`config.mk`:
```
export PLATFORM = ihp-sg13g2
export DESIGN_NAME = tap_apb_master_flat
export DESIGN_NICKNAME = d
export VERILOG_FILES = /design/src/rtl/tap_apb_master_pkg.sv /design/src/rtl/tap_apb_master_if.sv /design/src/rtl/tap_apb_master_wdog.sv /design/src/rtl/tap_apb_master.sv /design/src/flat_wrapper.sv
export SDC_FILE = /design/constraint.sdc
export NUM_CORES = 1
export LEC_CHECK = 0
export BUFFER_PORTS_ARGS = -buffer_cell sg13g2_buf_2
export CORE_UTILIZATION = 51
export DETAILED_ROUTE_END_ITERATION = 10
export GPL_ROUTABILITY_DRIVEN = 0
export PLACE_DENSITY = 0.95
export SLEW_MARGIN = 20
export SYNTH_ARGS = -nofsm -noshare
export SYNTH_HDL_FRONTEND = slang
export SYNTH_SLANG_ARGS = --single-unit
```
`constraint.sdc`:
```
create_clock -name TCK -period 3.3 [get_ports TCK]
set_input_delay 0.33 -clock TCK [delete_from_list [all_inputs] [get_ports TCK]]
set_output_delay 0.33 -clock TCK [all_outputs]
set_load 0.01 [all_outputs]
```
`src/rtl/tap_apb_master_pkg.sv`:
```
// Shared widths, completion codes and FSM encoding for the TAP-to-APB requester.
package tap_apb_master_pkg;

   localparam int ADDR_WIDTH = 32;
   localparam int DATA_WIDTH = 32;
   localparam int ERR_WIDTH  = 2;

   typedef enum logic [ERR_WIDTH-1:0] {
      FAIL_DONE         = 2'b00,
      FAIL_INVALID_ADDR = 2'b01,
      FAIL_SLV_ERR      = 2'b10,
      FAIL_TIMEOUT      = 2'b11
   } fail_e;

   typedef enum logic [2:0] {
      ST_IDLE   = 3'd0,
      ST_SETUP  = 3'd1,
      ST_ACCESS = 3'd2,
      ST_REJECT = 3'd3,
      ST_RESP   = 3'd4
   } state_e;

   // One extra bit so base+size can run past the top of the address space
   // without wrapping back onto low addresses.
   function automatic logic addr_in_window(input logic [ADDR_WIDTH-1:0] addr,
                                           input logic [ADDR_WIDTH-1:0] base,
                                           input logic [ADDR_WIDTH-1:0] size);
      logic [ADDR_WIDTH:0] a;
      logic [ADDR_WIDTH:0] lo;
      logic [ADDR_WIDTH:0] hi;
      a  = {1'b0, addr};
      lo = {1'b0, base};
      hi = lo + {1'b0, size};
      return (a >= lo) && (a < hi);
   endfunction

endpackage

```
`src/rtl/tap_apb_master_if.sv`:
```
// TAP request/response handshake plus APB3 bus, bundled for the requester and its peers.
interface tap_apb_master_if;
   import tap_apb_master_pkg::*;

   logic                  TRANSFER_tap_apb;
   logic                  RorW_tap_apb;
   logic [ADDR_WIDTH-1:0] ADDR_tap_apb;
   logic [DATA_WIDTH-1:0] DATA_tap_apb;
   logic                  DONE_apb_tap;
   logic [ERR_WIDTH-1:0]  FAIL_apb_tap;
   logic [DATA_WIDTH-1:0] DATA_apb_tap;

   logic                  PSEL;
   logic                  PENABLE;
   logic                  PWRITE;
   logic [ADDR_WIDTH-1:0] PADDR;
   logic [DATA_WIDTH-1:0] PWDATA;
   logic                  PREADY;
   logic                  PSLVERR;
   logic [DATA_WIDTH-1:0] PRDATA;

   modport master (
      input  TRANSFER_tap_apb, RorW_tap_apb, ADDR_tap_apb, DATA_tap_apb,
      output DONE_apb_tap, FAIL_apb_tap, DATA_apb_tap,
      output PSEL, PENABLE, PWRITE, PADDR, PWDATA,
      input  PREADY, PSLVERR, PRDATA
   );

   modport slave (
      output TRANSFER_tap_apb, RorW_tap_apb, ADDR_tap_apb, DATA_tap_apb,
      input  DONE_apb_tap, FAIL_apb_tap, DATA_apb_tap,
      input  PSEL, PENABLE, PWRITE, PADDR, PWDATA,
      output PREADY, PSLVERR, PRDATA
   );

endinterface

```
`src/rtl/tap_apb_master_wdog.sv`:
```
// ACCESS-phase watchdog: down-counter loaded on clr, expired at terminal count zero.
module tap_apb_master_wdog #(
   parameter int TIMEOUT_CYC = 256
) (
   input  logic TCK,
   input  logic TRST,
   input  logic clr,
   input  logic en,
   output logic expired
);

   localparam int            CW   = (TIMEOUT_CYC > 1) ? $clog2(TIMEOUT_CYC) : 1;
   localparam logic [CW-1:0] LOAD = CW'(TIMEOUT_CYC - 1);

   logic [CW-1:0] cnt_q;

   always_ff @(posedge TCK or posedge TRST) begin
      if (TRST) begin
         cnt_q <= '0;
      end else if (clr) begin
         cnt_q <= LOAD;
      end else if (en && (cnt_q != '0)) begin
         cnt_q <= cnt_q - CW'(1);
      end
   end

   assign expired = (cnt_q == '0);

endmodule

```
`src/rtl/tap_apb_master.sv`:
```
// Executes one TAP-issued APB3 read/write at a time and reports DONE/FAIL/DATA back to the TAP.
// Optional ACCESS timeout enabled by defining TAP_APB_TIMEOUT_EN.
//
// state  | meaning
// IDLE   | waiting for TRANSFER_tap_apb strobe
// SETUP  | APB setup phase, PSEL=1 PENABLE=0
// ACCESS | APB access phase, waiting for PREADY (or timeout)
// REJECT | address outside window, no APB cycle issued
// RESP   | DONE_apb_tap high for this one cycle
module tap_apb_master
   import tap_apb_master_pkg::*;
#(
   parameter logic [ADDR_WIDTH-1:0] ADDR_BASE = 32'h0000_0000,
   parameter logic [ADDR_WIDTH-1:0] ADDR_SIZE = 32'h0001_0000
`ifdef TAP_APB_TIMEOUT_EN
   , parameter int TIMEOUT_CYC = 256
`endif
) (
   input logic              TCK,
   input logic              TRST,
   tap_apb_master_if.master bus
);

   state_e                state_q,   state_d;
   logic                  psel_q,    psel_d;
   logic                  penable_q, penable_d;
   logic                  pwrite_q,  pwrite_d;
   logic [ADDR_WIDTH-1:0] paddr_q,   paddr_d;
   logic [DATA_WIDTH-1:0] pwdata_q,  pwdata_d;
   logic                  done_q,    done_d;
   fail_e                 fail_q,    fail_d;
   logic [DATA_WIDTH-1:0] rdata_q,   rdata_d;
   logic                  timed_out;

`ifdef TAP_APB_TIMEOUT_EN
   logic wdog_expired;

   tap_apb_master_wdog #(.TIMEOUT_CYC(TIMEOUT_CYC)) u_wdog (
      .TCK     (TCK),
      .TRST    (TRST),
      .clr     (state_q == ST_SETUP),
      .en      ((state_q == ST_ACCESS) && !bus.PREADY),
      .expired (wdog_expired)
   );

   assign timed_out = wdog_expired;
`else
   assign timed_out = 1'b0;
`endif

   always_ff @(posedge TCK or posedge TRST) begin
      if (TRST) begin
         state_q   <= ST_IDLE;
         psel_q    <= 1'b0;
         penable_q <= 1'b0;
         pwrite_q  <= 1'b0;
         paddr_q   <= '0;
         pwdata_q  <= '0;
         done_q    <= 1'b0;
         fail_q    <= FAIL_DONE;
         rdata_q   <= '0;
      end else begin
         state_q   <= state_d;
         psel_q    <= psel_d;
         penable_q <= penable_d;
         pwrite_q  <= pwrite_d;
         paddr_q   <= paddr_d;
         pwdata_q  <= pwdata_d;
         done_q    <= done_d;
         fail_q    <= fail_d;
         rdata_q   <= rdata_d;
      end
   end

   always_comb begin
      state_d   = state_q;
      psel_d    = psel_q;
      penable_d = penable_q;
      pwrite_d  = pwrite_q;
      paddr_d   = paddr_q;
      pwdata_d  = pwdata_q;
      done_d    = 1'b0;
      fail_d    = fail_q;
      rdata_d   = rdata_q;
      case (state_q)
         ST_IDLE: begin
            if (bus.TRANSFER_tap_apb) begin
               if (addr_in_window(bus.ADDR_tap_apb, ADDR_BASE, ADDR_SIZE)) begin
                  paddr_d  = bus.ADDR_tap_apb;
                  pwrite_d = bus.RorW_tap_apb;
                  pwdata_d = bus.DATA_tap_apb;
                  psel_d   = 1'b1;
                  state_d  = ST_SETUP;
               end else begin
                  state_d  = ST_REJECT;
               end
            end
         end
         ST_SETUP: begin
            penable_d = 1'b1;
            state_d   = ST_ACCESS;
         end
         ST_ACCESS: begin
            // PREADY on the terminal watchdog cycle still completes normally
            if (bus.PREADY) begin
               psel_d    = 1'b0;
               penable_d = 1'b0;
               done_d    = 1'b1;
               fail_d    = bus.PSLVERR ? FAIL_SLV_ERR : FAIL_DONE;
               rdata_d   = (bus.PSLVERR || pwrite_q) ? '0 : bus.PRDATA;
               state_d   = ST_RESP;
            end else if (timed_out) begin
               psel_d    = 1'b0;
               penable_d = 1'b0;
               done_d    = 1'b1;
               fail_d    = FAIL_TIMEOUT;
               rdata_d   = '0;
               state_d   = ST_RESP;
            end
         end
         ST_REJECT: begin
            done_d  = 1'b1;
            fail_d  = FAIL_INVALID_ADDR;
            rdata_d = '0;
            state_d = ST_RESP;
         end
         ST_RESP: begin
            state_d = ST_IDLE;
         end
         default: begin
            state_d = ST_IDLE;
         end
      endcase
   end

   assign bus.PSEL         = psel_q;
   assign bus.PENABLE      = penable_q;
   assign bus.PWRITE       = pwrite_q;
   assign bus.PADDR        = paddr_q;
   assign bus.PWDATA       = pwdata_q;
   assign bus.DONE_apb_tap = done_q;
   assign bus.FAIL_apb_tap = fail_q;
   assign bus.DATA_apb_tap = rdata_q;

endmodule

```
`src/flat_wrapper.sv`:
```
// flat-port wrapper written by rule: the top's interface ports become plain ports
module tap_apb_master_flat import tap_apb_master_pkg::*;
#(
   parameter logic [ADDR_WIDTH-1:0] ADDR_BASE = 32'h0000_0000,
   parameter logic [ADDR_WIDTH-1:0] ADDR_SIZE = 32'h0001_0000

)
  (TCK, TRST, bus_TRANSFER_tap_apb, bus_RorW_tap_apb, bus_ADDR_tap_apb, bus_DATA_tap_apb, bus_DONE_apb_tap, bus_FAIL_apb_tap, bus_DATA_apb_tap, bus_PSEL, bus_PENABLE, bus_PWRITE, bus_PADDR, bus_PWDATA, bus_PREADY, bus_PSLVERR, bus_PRDATA);
  tap_apb_master_if bus_i ();
  input logic TCK;
  input logic TRST;
  input wire logic [$bits(bus_i.TRANSFER_tap_apb)-1:0] bus_TRANSFER_tap_apb;
  input wire logic [$bits(bus_i.RorW_tap_apb)-1:0] bus_RorW_tap_apb;
  input wire logic [$bits(bus_i.ADDR_tap_apb)-1:0] bus_ADDR_tap_apb;
  input wire logic [$bits(bus_i.DATA_tap_apb)-1:0] bus_DATA_tap_apb;
  output wire logic [$bits(bus_i.DONE_apb_tap)-1:0] bus_DONE_apb_tap;
  output wire logic [$bits(bus_i.FAIL_apb_tap)-1:0] bus_FAIL_apb_tap;
  output wire logic [$bits(bus_i.DATA_apb_tap)-1:0] bus_DATA_apb_tap;
  output wire logic [$bits(bus_i.PSEL)-1:0] bus_PSEL;
  output wire logic [$bits(bus_i.PENABLE)-1:0] bus_PENABLE;
  output wire logic [$bits(bus_i.PWRITE)-1:0] bus_PWRITE;
  output wire logic [$bits(bus_i.PADDR)-1:0] bus_PADDR;
  output wire logic [$bits(bus_i.PWDATA)-1:0] bus_PWDATA;
  input wire logic [$bits(bus_i.PREADY)-1:0] bus_PREADY;
  input wire logic [$bits(bus_i.PSLVERR)-1:0] bus_PSLVERR;
  input wire logic [$bits(bus_i.PRDATA)-1:0] bus_PRDATA;
  assign bus_i.TRANSFER_tap_apb = bus_TRANSFER_tap_apb;
  assign bus_i.RorW_tap_apb = bus_RorW_tap_apb;
  assign bus_i.ADDR_tap_apb = bus_ADDR_tap_apb;
  assign bus_i.DATA_tap_apb = bus_DATA_tap_apb;
  assign bus_DONE_apb_tap = bus_i.DONE_apb_tap;
  assign bus_FAIL_apb_tap = bus_i.FAIL_apb_tap;
  assign bus_DATA_apb_tap = bus_i.DATA_apb_tap;
  assign bus_PSEL = bus_i.PSEL;
  assign bus_PENABLE = bus_i.PENABLE;
  assign bus_PWRITE = bus_i.PWRITE;
  assign bus_PADDR = bus_i.PADDR;
  assign bus_PWDATA = bus_i.PWDATA;
  assign bus_i.PREADY = bus_PREADY;
  assign bus_i.PSLVERR = bus_PSLVERR;
  assign bus_i.PRDATA = bus_PRDATA;
  tap_apb_master #(.ADDR_BASE(ADDR_BASE), .ADDR_SIZE(ADDR_SIZE)) u_core (.TCK(TCK), .TRST(TRST), .bus(bus_i));
endmodule
```
==> results.py, run 1 <==
metrics = {
    "status": {
        "outcome": "complete, but fails checks",
        "violations": "fanout limit",
    },
    "clocking": {
        "clock-sinks": 105,
        "hold_buffers": 0,
        "postCtsSetupRepairBufs": 0,
        "cts_buffers": 17,
        "clk_pin_slew_worst_paths_ns": 0.04,
        "cts-root-buf": "buf_4",
        "cts_max_level": 4,
        "post_cts_resized": 0,
        "clockBufferDepth": 2,
        "cts_tree": "built",
        "clk-insertion-delay-late_ns": 0.34,
    },
    "yosys": {
        "ys_seq_elements": 105,
        "synth_nets": 382,
        "yosysTopAreaCell": "dfrbpq_1",
        "ys.flop_type": "dfrbpq_1",
        "syn_inst": 280,
        "yosys_warnings": 1,
        "synth_top_area_share_pct": 70.1,
        "yosysSeqAreaShare_pct": 70.1,
        "ys_top_cells_by_area": "dfrbpq_1, mux2_1, nor2b_1, a21o_1, buf_8",
        "synth_area_um2": 7340,
        "syn_area_per_cell_um2": 26.2,
        "synth_cell_types": 23,
    },
    "setup_path": {
        "cp.required_ns": 3.52,
        "end_kind": "flop",
        "r2r-end": "u_core.bus.PWDATA[14]",
        "crit_path_max_fanout": 8,
        "cp.arrival_ns": 1.92,
        "r2r-start": "u_core.state_q[0]",
        "reg2reg_depth": 5,
        "r2r_slack_ns": 1.73,
        "crit_slowest_cell": "nor4_2",
        "cpMostUsedCell": "buf_1",
        "startpoint_type": "input pin",
        "crit_type": "input pin to flop",
        "path_cells": "buf_2, nor4_1, nand4_1, nor4_2, buf_1, buf_1, mux2_1",
        "max_stage_delay_ns": 0.35,
    },
    "timing": {
        "timing.hold.ws_ns": 0.178,
        "slew_viol_final": 0,
        "hold_violations": 0,
        "final.setup.tns_ns": 0,
        "clock_skew_ns": 0.00485,
        "fmaxAchievable_mhz": 586,
        "fin_ws_ns": 1.59,
        "period_minus_slack_ns": 1.71,
        "rsz0062_at_grt": "false",
        "maxSlewHeadroom_pct": 82.5,
        "worstMarginPinSlew_ns": 0.440,
        "drv_fanout": 1,
        "fin_crit_sh_pct": 51.7,
        "setup_violations": 0,
    },
    "finish": {
        "drive_above_1_share_pct": 41.9,
        "area_growth_syn_to_layout_pct": 32.2,
        "final_nets": 625,
        "fillers": 621,
        "final_area_um2": 9700,
        "antenna_cells": 0,
    },
    "drt": {
        "route.vias.total": 2956,
        "firstDrtPassIters": 4,
        "ant_nets": 0,
        "finalWirelength_mm": 16.2,
        "wire_per_inst_um": 30.7,
        "vias_per_cell": 5.60,
        "drtIter0Drc": 202,
        "drc": 0,
    },
    "grt": {
        "grt_overflow_total": 0,
        "grt_pass1_vias": 3289,
        "antenna_found_initial": 0,
        "grt_max_degree": 17,
        "track_usage_pct": 9.16,
        "grt_pass1_wl_mm": 24.3,
    },
    "place": {
        "place_ws_ns": 1.27,
        "dp_hpwl_mm": 13.4,
        "io_buffers": 203,
        "dpl-instance-area_um2": 9270,
    },
    "floorplan": {
        "nWellTaps": 0,
        "fp-row-count": 31,
        "ios": 204,
        "fp.dieW_um": 155,
        "die_h_um": 155,
        "fp.dieArea_um2": 24000,
        "start_util_pct": 52.4,
        "core_area_um2": 14000,
    },
    "min_path": {
        "min_from": "bus_PRDATA[8]",
        "holdPathEnd": "u_core.bus.DATA_apb_tap[8]",
        "hp-class": "input pin to flop",
        "min_delay_path_depth": 2,
    },
    "pwr": {
        "ir_drop_uv": 6890,
        "total_power_mw": 3.20,
        "p_per_area_nw_per_um2": 330,
        "p_leak_nw": 344,
    },
    "flow_run": {
        "max-cap-violations": 0,
    },
}
[placed cells by master, fill, tap and decap left out]
cell and count:
buf_1 35, dfrbpq_1 105, a21oi_1 2, mux2_1 49, nor3_1 2, buf_2 203, buf_4 1, o21ai_1 2
nor2b_1 49, or2_1 2, nand4_1 1, inv_1 12, a22oi_1 1, nor4_2 1, nor4_1 4, nand2_1 2
nor2_1 2, nand2b_1 2, a221oi_1 1, a21o_1 33, buf_8 16, nand3_1 1, and2_1 2
[synthesized netlist by cell type, types with 3 or more instances]
library cell	number
nor2b_1	49
inv_1	5
dfrbpq_1	105
a21o_1	33
buf_8	3
mux2_1	49
buf_2	3
buf_1	7
nor4_1	4
[critical path: cells and delay by family]
kind	cells	cell delay, ns
buffers and inverters	3	0.57
AND/OR/NAND/NOR	3	0.81
multiplexers	1	0.21
[through the flow]
step | util (%) | instances
after floorplan | - | 280
after global placement | 66.2 | 504
after detailed placement | 66.2 | 504
after CTS | 69.2 | 528
after global routing | 69.2 | 528
final | 69.2 | 528
[cell families (layout without fill, tap and decap cells)]
group           Yosys count  after routing  share of synthesized area [%]
mux                      49             49                           12.1
flops                   105            105                           70.1
simple gates             68             68                           8.61
buf+inv                  19            267                           2.60
compound gates           39             39                           6.55
[layer usage]
| metal | track usage (%) | wire length [um] | part of all wire [%] | up-vias |
|---|---|---|---|---|
| Metal5 | 0 | 0 | 0 | - |
| Metal4 | 0 | 252 | 1.6 | 0 |
| Metal3 | 13.6 | 6710 | 41 | 44 |
| Metal2 | 24.3 | 9240 | 57 | 1380 |
| Metal1 | - | - | - | 1532 |
[worst max path at each step]
stage | from | endpoint | slack, ns | cells past startpoint
finish | bus_ADDR_tap_apb[19] | u_core.bus.PWDATA[14] | 1.59 | 7
global route | bus_ADDR_tap_apb[23] | u_core.bus.PWDATA[14] | 1.50 | 7
CTS | bus_ADDR_tap_apb[19] | u_core.bus.PWDATA[14] | 1.62 | 7
detailed placement | bus_ADDR_tap_apb[19] | u_core.bus.PWDATA[14] | 1.27 | 7
global placement | bus_ADDR_tap_apb[19] | u_core.bus.PWDATA[18] | 1.38 | 7
floorplan | TRST | u_core.bus.DATA_apb_tap[0] | 0.96 | 1
[flip-flops by register name (all words and copies together), names as in the netlist, 2 cells and up]
name                     count
u_core.bus.DATA_apb_tap     32
u_core.bus.FAIL_apb_tap      2
u_core.bus.PADDR            32
u_core.bus.PWDATA           32
u_core.state_q               3
[report_power, final]
group          total [mW]  internal (mW)  switching, mW
clock network       0.665          0.372          0.293
registers            2.05           1.99         0.0670
logic               0.487          0.261          0.226
total                3.20           2.62          0.586
[cell type report]
cell class	instances	area, um^2	share of cell area [%]
Sequential cell	105	5140	53.0
Timing Repair Buffer	238	2100	21.6
Multi-Input combinational cell	156	2000	20.6
Clock buffer	17	392	4.04
Clock inverter	7	38.1	0.393
Inverter	5	27.2	0.281
Power figures use the tool's default switching activity.
==> inputs of run 2 (changes only) <==
--- a/config.mk
+++ b/config.mk
@@ -6,10 +6,10 @@
 export NUM_CORES = 1
 export LEC_CHECK = 0
 export BUFFER_PORTS_ARGS = -buffer_cell sg13g2_buf_2
-export CORE_UTILIZATION = 51
+export CORE_UTILIZATION = 43
 export DETAILED_ROUTE_END_ITERATION = 10
 export GPL_ROUTABILITY_DRIVEN = 0
-export PLACE_DENSITY = 0.95
+export PLACE_DENSITY = 0.9
 export SLEW_MARGIN = 20
 export SYNTH_ARGS = -nofsm -noshare
 export SYNTH_HDL_FRONTEND = slang
==> constraint.sdc (replaced) <==
create_clock -name TCK -period 1.49 [get_ports TCK]
set_input_delay 0.149 -clock TCK [delete_from_list [all_inputs] [get_ports TCK]]
set_output_delay 0.149 -clock TCK [all_outputs]
set_load 0.01 [all_outputs]
==> results.py, run 2 (same netlist as run 1, synthesis figures left out) <==
metrics = {
    "finish": {
        "final_nets": 711,
        "instances_no_fill": 614,
        "final_common_cell": "buf_2",
        "layout_common_cells": "buf_2, dfrbpq_1, dlygate4sd3_1",
        "area_growth_syn_to_layout_pct": 51.8,
        "drive_above_1_share_pct": 38.6,
        "antenna_cells": 0,
    },
    "drt": {
        "ant_nets": 0,
        "route.vias.total": 3196,
        "firstDrtPassIters": 4,
        "finalWirelength_mm": 18.3,
        "drtIter0Drc": 121,
        "vias_per_cell": 5.21,
        "wire_per_inst_um": 29.8,
        "drc": 0,
    },
    "timing": {
        "rsz0062_at_grt": "false",
        "fin_crit_sh_pct": 84.3,
        "final.setup.tns_ns": 0,
        "clock_skew_ns": 0.00239,
        "maxSlewHeadroom_pct": 89.9,
        "fmaxAchievable_mhz": 796,
        "period_minus_slack_ns": 1.26,
        "worstMarginPinSlew_ns": 0.253,
        "slew_viol_final": 0,
        "hold_violations": 0,
        "drv_fanout": 1,
        "setup_violations": 0,
    },
    "status": {
        "outcome": "complete, but fails checks",
        "violations": "fanout limit",
    },
    "place": {
        "dp_hpwl_mm": 13.5,
        "place_inst": 511,
        "io_buffers": 203,
    },
    "clocking": {
        "clock-sinks": 105,
        "clockBufferDepth": 2,
        "clk-insertion-delay-late_ns": 0.33,
        "cts_buffers": 17,
        "cts_max_level": 4,
        "cts_tree": "built",
        "post_cts_resized": 0,
        "cts-root-buf": "buf_4",
        "clk_pin_slew_worst_paths_ns": 0.04,
    },
    "floorplan": {
        "fp.dieArea_um2": 27400,
        "nWellTaps": 0,
        "fp.dieW_um": 166,
        "core_area_um2": 16700,
        "ios": 204,
        "start_util_pct": 43.9,
        "fp-row-count": 34,
        "die_h_um": 166,
    },
    "setup_path": {
        "crit_path_max_fanout": 8,
        "cp.arrival_ns": 1.47,
        "r2r_slack_ns": 0.23,
        "end_kind": "flop",
        "crit_type": "flop to flop",
        "startpoint_type": "flop",
        "cp.required_ns": 1.70,
    },
    "grt": {
        "track_usage_pct": 8.57,
        "grt_pass1_vias": 3441,
        "grt_overflow_total": 0,
        "antenna_found_initial": 0,
        "grt_max_degree": 17,
        "grt_pass1_wl_mm": 26.2,
    },
    "pwr": {
        "ir_drop_uv": 12100,
        "p_leak_nw": 456,
        "p_per_area_nw_per_um2": 658,
    },
    "min_path": {
        "hp-class": "input pin to flop",
    },
    "flow_run": {
        "max-cap-violations": 0,
    },
}
-- run 2: changes by cell type in the layout (fill, tap and decap cells not counted), sizes merged --
cell | previous run | this run
buf | 255 | 262
dlygate4sd3 | 0 | 79
-- run 2: final timing paths --
path,from,cells past startpoint,endpoint
worst max register to register,u_core.state_q[0],5,u_core.bus.PWDATA[11]
max in group asynchronous,TRST,4,u_core.bus.PWDATA[1]
worst max-delay path,u_core.state_q[0],5,u_core.bus.PWDATA[11]
worst min register to register,u_core.bus.PADDR[19],1,u_core.bus.PADDR[19]
worst min-delay path,bus_PSLVERR,3,u_core.bus.FAIL_apb_tap[1]
min in group asynchronous,TRST,2,u_core.bus.DATA_apb_tap[27]
-- run 2: per-layer routing --
| metal | wire length, um | track usage [%] | share of wire (%) | vias up |
|---|---|---|---|---|
| Metal2 | 11100 | 23.6 | 61 | 1450 |
| Metal4 | 209 | 0.297 | 1.1 | 0 |
| Metal1 | - | - | - | 1705 |
| Metal5 | 0 | 0 | 0 | - |
| Metal3 | 7010 | 11.9 | 38 | 41 |
-- run 2: layout make-up --
| type | instances | area (um^2) |
|---|---|---|
| sequential | 105 | 5140 |
| timing repair buffer | 324 | 3530 |
| inverter | 5 | 29.0 |
| fill | 715 | 5580 |
| clock buffer | 17 | 392 |
| clock inverter | 7 | 38.1 |
| multi-input combinational | 156 | 2000 |
-- run 2: per-stage QoR --
step           utilization, %  total power, mW  instance area [um^2]  hold WS, ns  setup slack, ns
4_1_cts                  64.5             7.33                 10800     0.000388            0.220
6_report                 66.6             7.33                 11100       0.0147            0.234
3_5_place_dp             56.3             5.75                  9420        0.268          0.00458
3_3_place_gp             56.3             5.70                  9420        0.265           0.0462
5_1_grt                  66.6             7.60                 11100     0.000653            0.155
2_1_floorplan               -             5.12                  7340        0.258            0.214
-- run 2: power by group --
| group | switching (mW) | internal, mW | total (mW) |
|---|---|---|---|
| Sequential | 0.153 | 4.40 | 4.55 |
| Clock | 0.644 | 0.824 | 1.47 |
| Combinational | 0.551 | 0.757 | 1.31 |
| Total | 1.35 | 5.98 | 7.33 |
-- run 2: worst max-delay path: stages, from the launching register on --
cell,delay (ns)
dfrbpq_1,0.23
or2_1,0.16
nor4_2,0.17
buf_4,0.18
buf_1,0.20
mux2_1,0.21
-- run 2: what timing repair did --
| action | in CTS | in global routing |
|---|---|---|
| hold endpoints to repair | 58 | 22 |
| hold buffers | 57 | 22 |
| setup buffers | 0 | 0 |
==> inputs of run 3 (changes only) <==
==> constraint.sdc (replaced) <==
create_clock -name TCK -period 1.13 [get_ports TCK]
set_input_delay 0.113 -clock TCK [delete_from_list [all_inputs] [get_ports TCK]]
set_output_delay 0.113 -clock TCK [all_outputs]
set_load 0.01 [all_outputs]
==> results.py, run 3 (same netlist as run 1, synthesis figures left out) <==
metrics = {
    "timing": {
        "slew_viol_final": 0,
        "setup_violations": 0,
        "clock_skew_ns": 0.00332,
        "drv_fanout": 1,
        "fin_ws_ns": 0.0420,
        "rsz0062_at_grt": "true",
        "period_minus_slack_ns": 1.09,
        "fmaxAchievable_mhz": 919,
        "maxSlewHeadroom_pct": 90.9,
        "hold_violations": 0,
        "fin_crit_sh_pct": 96.3,
        "worstMarginPinSlew_ns": 0.227,
    },
    "setup_path": {
        "cp.required_ns": 1.34,
        "cp.arrival_ns": 1.30,
        "crit_slowest_cell": "nor4_2",
        "path_cells": "or2_1, nor4_2, buf_4, buf_1, mux2_1",
        "crit_path_max_fanout": 5,
        "startpoint_type": "flop",
        "max_stage_delay_ns": 0.20,
        "end_kind": "flop",
        "crit_type": "flop to flop",
    },
    "finish": {
        "final_nets": 729,
        "layout_common_cells": "buf_2, dfrbpq_1, dlygate4sd3_1",
        "area_growth_syn_to_layout_pct": 56.3,
        "fillers": 701,
        "drive_above_1_share_pct": 39.2,
        "final_area_um2": 11500,
        "antenna_cells": 0,
        "final_common_cell": "buf_2",
    },
    "place": {
        "place_ws_ns": -0.221,
        "io_buffers": 203,
        "dpl-instance-area_um2": 9550,
        "dp_hpwl_mm": 14.1,
    },
    "clocking": {
        "clk-insertion-delay-late_ns": 0.33,
        "cts-root-buf": "buf_4",
        "clockBufferDepth": 2,
        "cts_max_level": 4,
        "cts_tree": "built",
        "clk_pin_slew_worst_paths_ns": 0.04,
        "clock-sinks": 105,
        "cts_buffers": 17,
    },
    "pwr": {
        "total_power_mw": 9.77,
        "p_per_area_nw_per_um2": 851,
        "p_leak_nw": 445,
        "ir_drop_uv": 11200,
    },
    "grt": {
        "antenna_found_initial": 0,
        "grt_pass1_vias": 3640,
        "grt_overflow_total": 0,
        "grt_pass1_wl_mm": 28.6,
        "track_usage_pct": 9.43,
        "grt_max_degree": 17,
    },
    "floorplan": {
        "start_util_pct": 43.9,
        "fp-row-count": 34,
        "fp.dieW_um": 166,
        "nWellTaps": 0,
        "core_area_um2": 16700,
        "fp.dieArea_um2": 27400,
        "ios": 204,
        "die_h_um": 166,
    },
    "status": {
        "violations": "fanout limit",
        "outcome": "complete, but fails checks",
    },
    "drt": {
        "drc": 0,
        "firstDrtPassIters": 4,
        "route.vias.total": 3446,
        "drtIter0Drc": 178,
        "finalWirelength_mm": 19.4,
        "ant_nets": 0,
        "vias_per_cell": 5.45,
        "wire_per_inst_um": 30.8,
    },
    "flow_run": {
        "max-cap-violations": 0,
    },
    "min_path": {
        "hp-class": "input pin to async pin",
    },
}
## run 3: changes by cell type in the layout (fill, tap and decap cells not counted), sizes merged
cell	before	now
buf	262	275
dlygate4sd3	79	84
## run 3: path summary, 6_finish.rpt
check,from,endpoint,slack (ns),depth (start not counted)
min in group TCK,bus_ADDR_tap_apb[25],u_core.bus.PADDR[27],0.21,6
max in group asynchronous,TRST,u_core.bus.PWDATA[7],0.68,4
min,TRST,u_core.bus.DATA_apb_tap[26],0.10,3
max,u_core.state_q[0],u_core.bus.PWRITE,0.04,5
max reg2reg,u_core.state_q[0],u_core.bus.PWRITE,0.04,5
min reg2reg,u_core.bus.PADDR[23],u_core.bus.PADDR[23],0.28,1
## run 3: worst max-delay path: cells and delay by family (launching register included)
family,cells,cell delay [ns]
multiplexers,1,0.17
buffers and inverters,2,0.27
flip-flops,1,0.19
AND/OR/NAND/NOR,2,0.33
## run 3: repair_timing
item	in CTS	in global routing
hold endpoints to repair	84	0
gates cloned	0	0
hold buffers	84	0
resized for setup	2	10
setup buffers	0	6
pin swaps	0	3
endpoints found under the setup margin	8	53
## run 3: per-layer routing
metal | vias up | global-route usage [%] | share of wire (%) | wire, um
Metal1 | 1748 | - | - | -
Metal2 | 1622 | 26.9 | 59 | 11500
Metal3 | 76 | 12.3 | 38 | 7360
Metal4 | 0 | 0.396 | 2.8 | 554
Metal5 | - | 0 | 0 | 0
## run 3: where the power goes
| part | internal, mW | switching [mW] |
|---|---|---|
| clock network | 1.09 | 0.867 |
| logic | 1.03 | 0.787 |
| registers | 5.80 | 0.195 |
## run 3: final cells by class
type	count	area (um^2)	area share (%)
Timing Repair Buffer	342	3850	33.6
Clock buffer	17	392	3.42
Sequential cell	105	5150	44.9
Inverter	5	32.7	0.285
Multi-Input combinational cell	156	2010	17.5
Clock inverter	7	38.1	0.332
## run 3: stage by stage
stage / setup TNS (ns) / util, % / hold WS (ns) / cells
after floorplan: 0 / - / 0.222 / 280
after global placement: -8.20 / 57.1 / 0.266 / 517
after detailed placement: -11.15 / 57.2 / 0.269 / 518
after CTS: 0 / 68.0 / 0.0989 / 626
after global routing: -0.0904 / 68.6 / 0.0889 / 632
final: 0 / 68.6 / 0.103 / 632
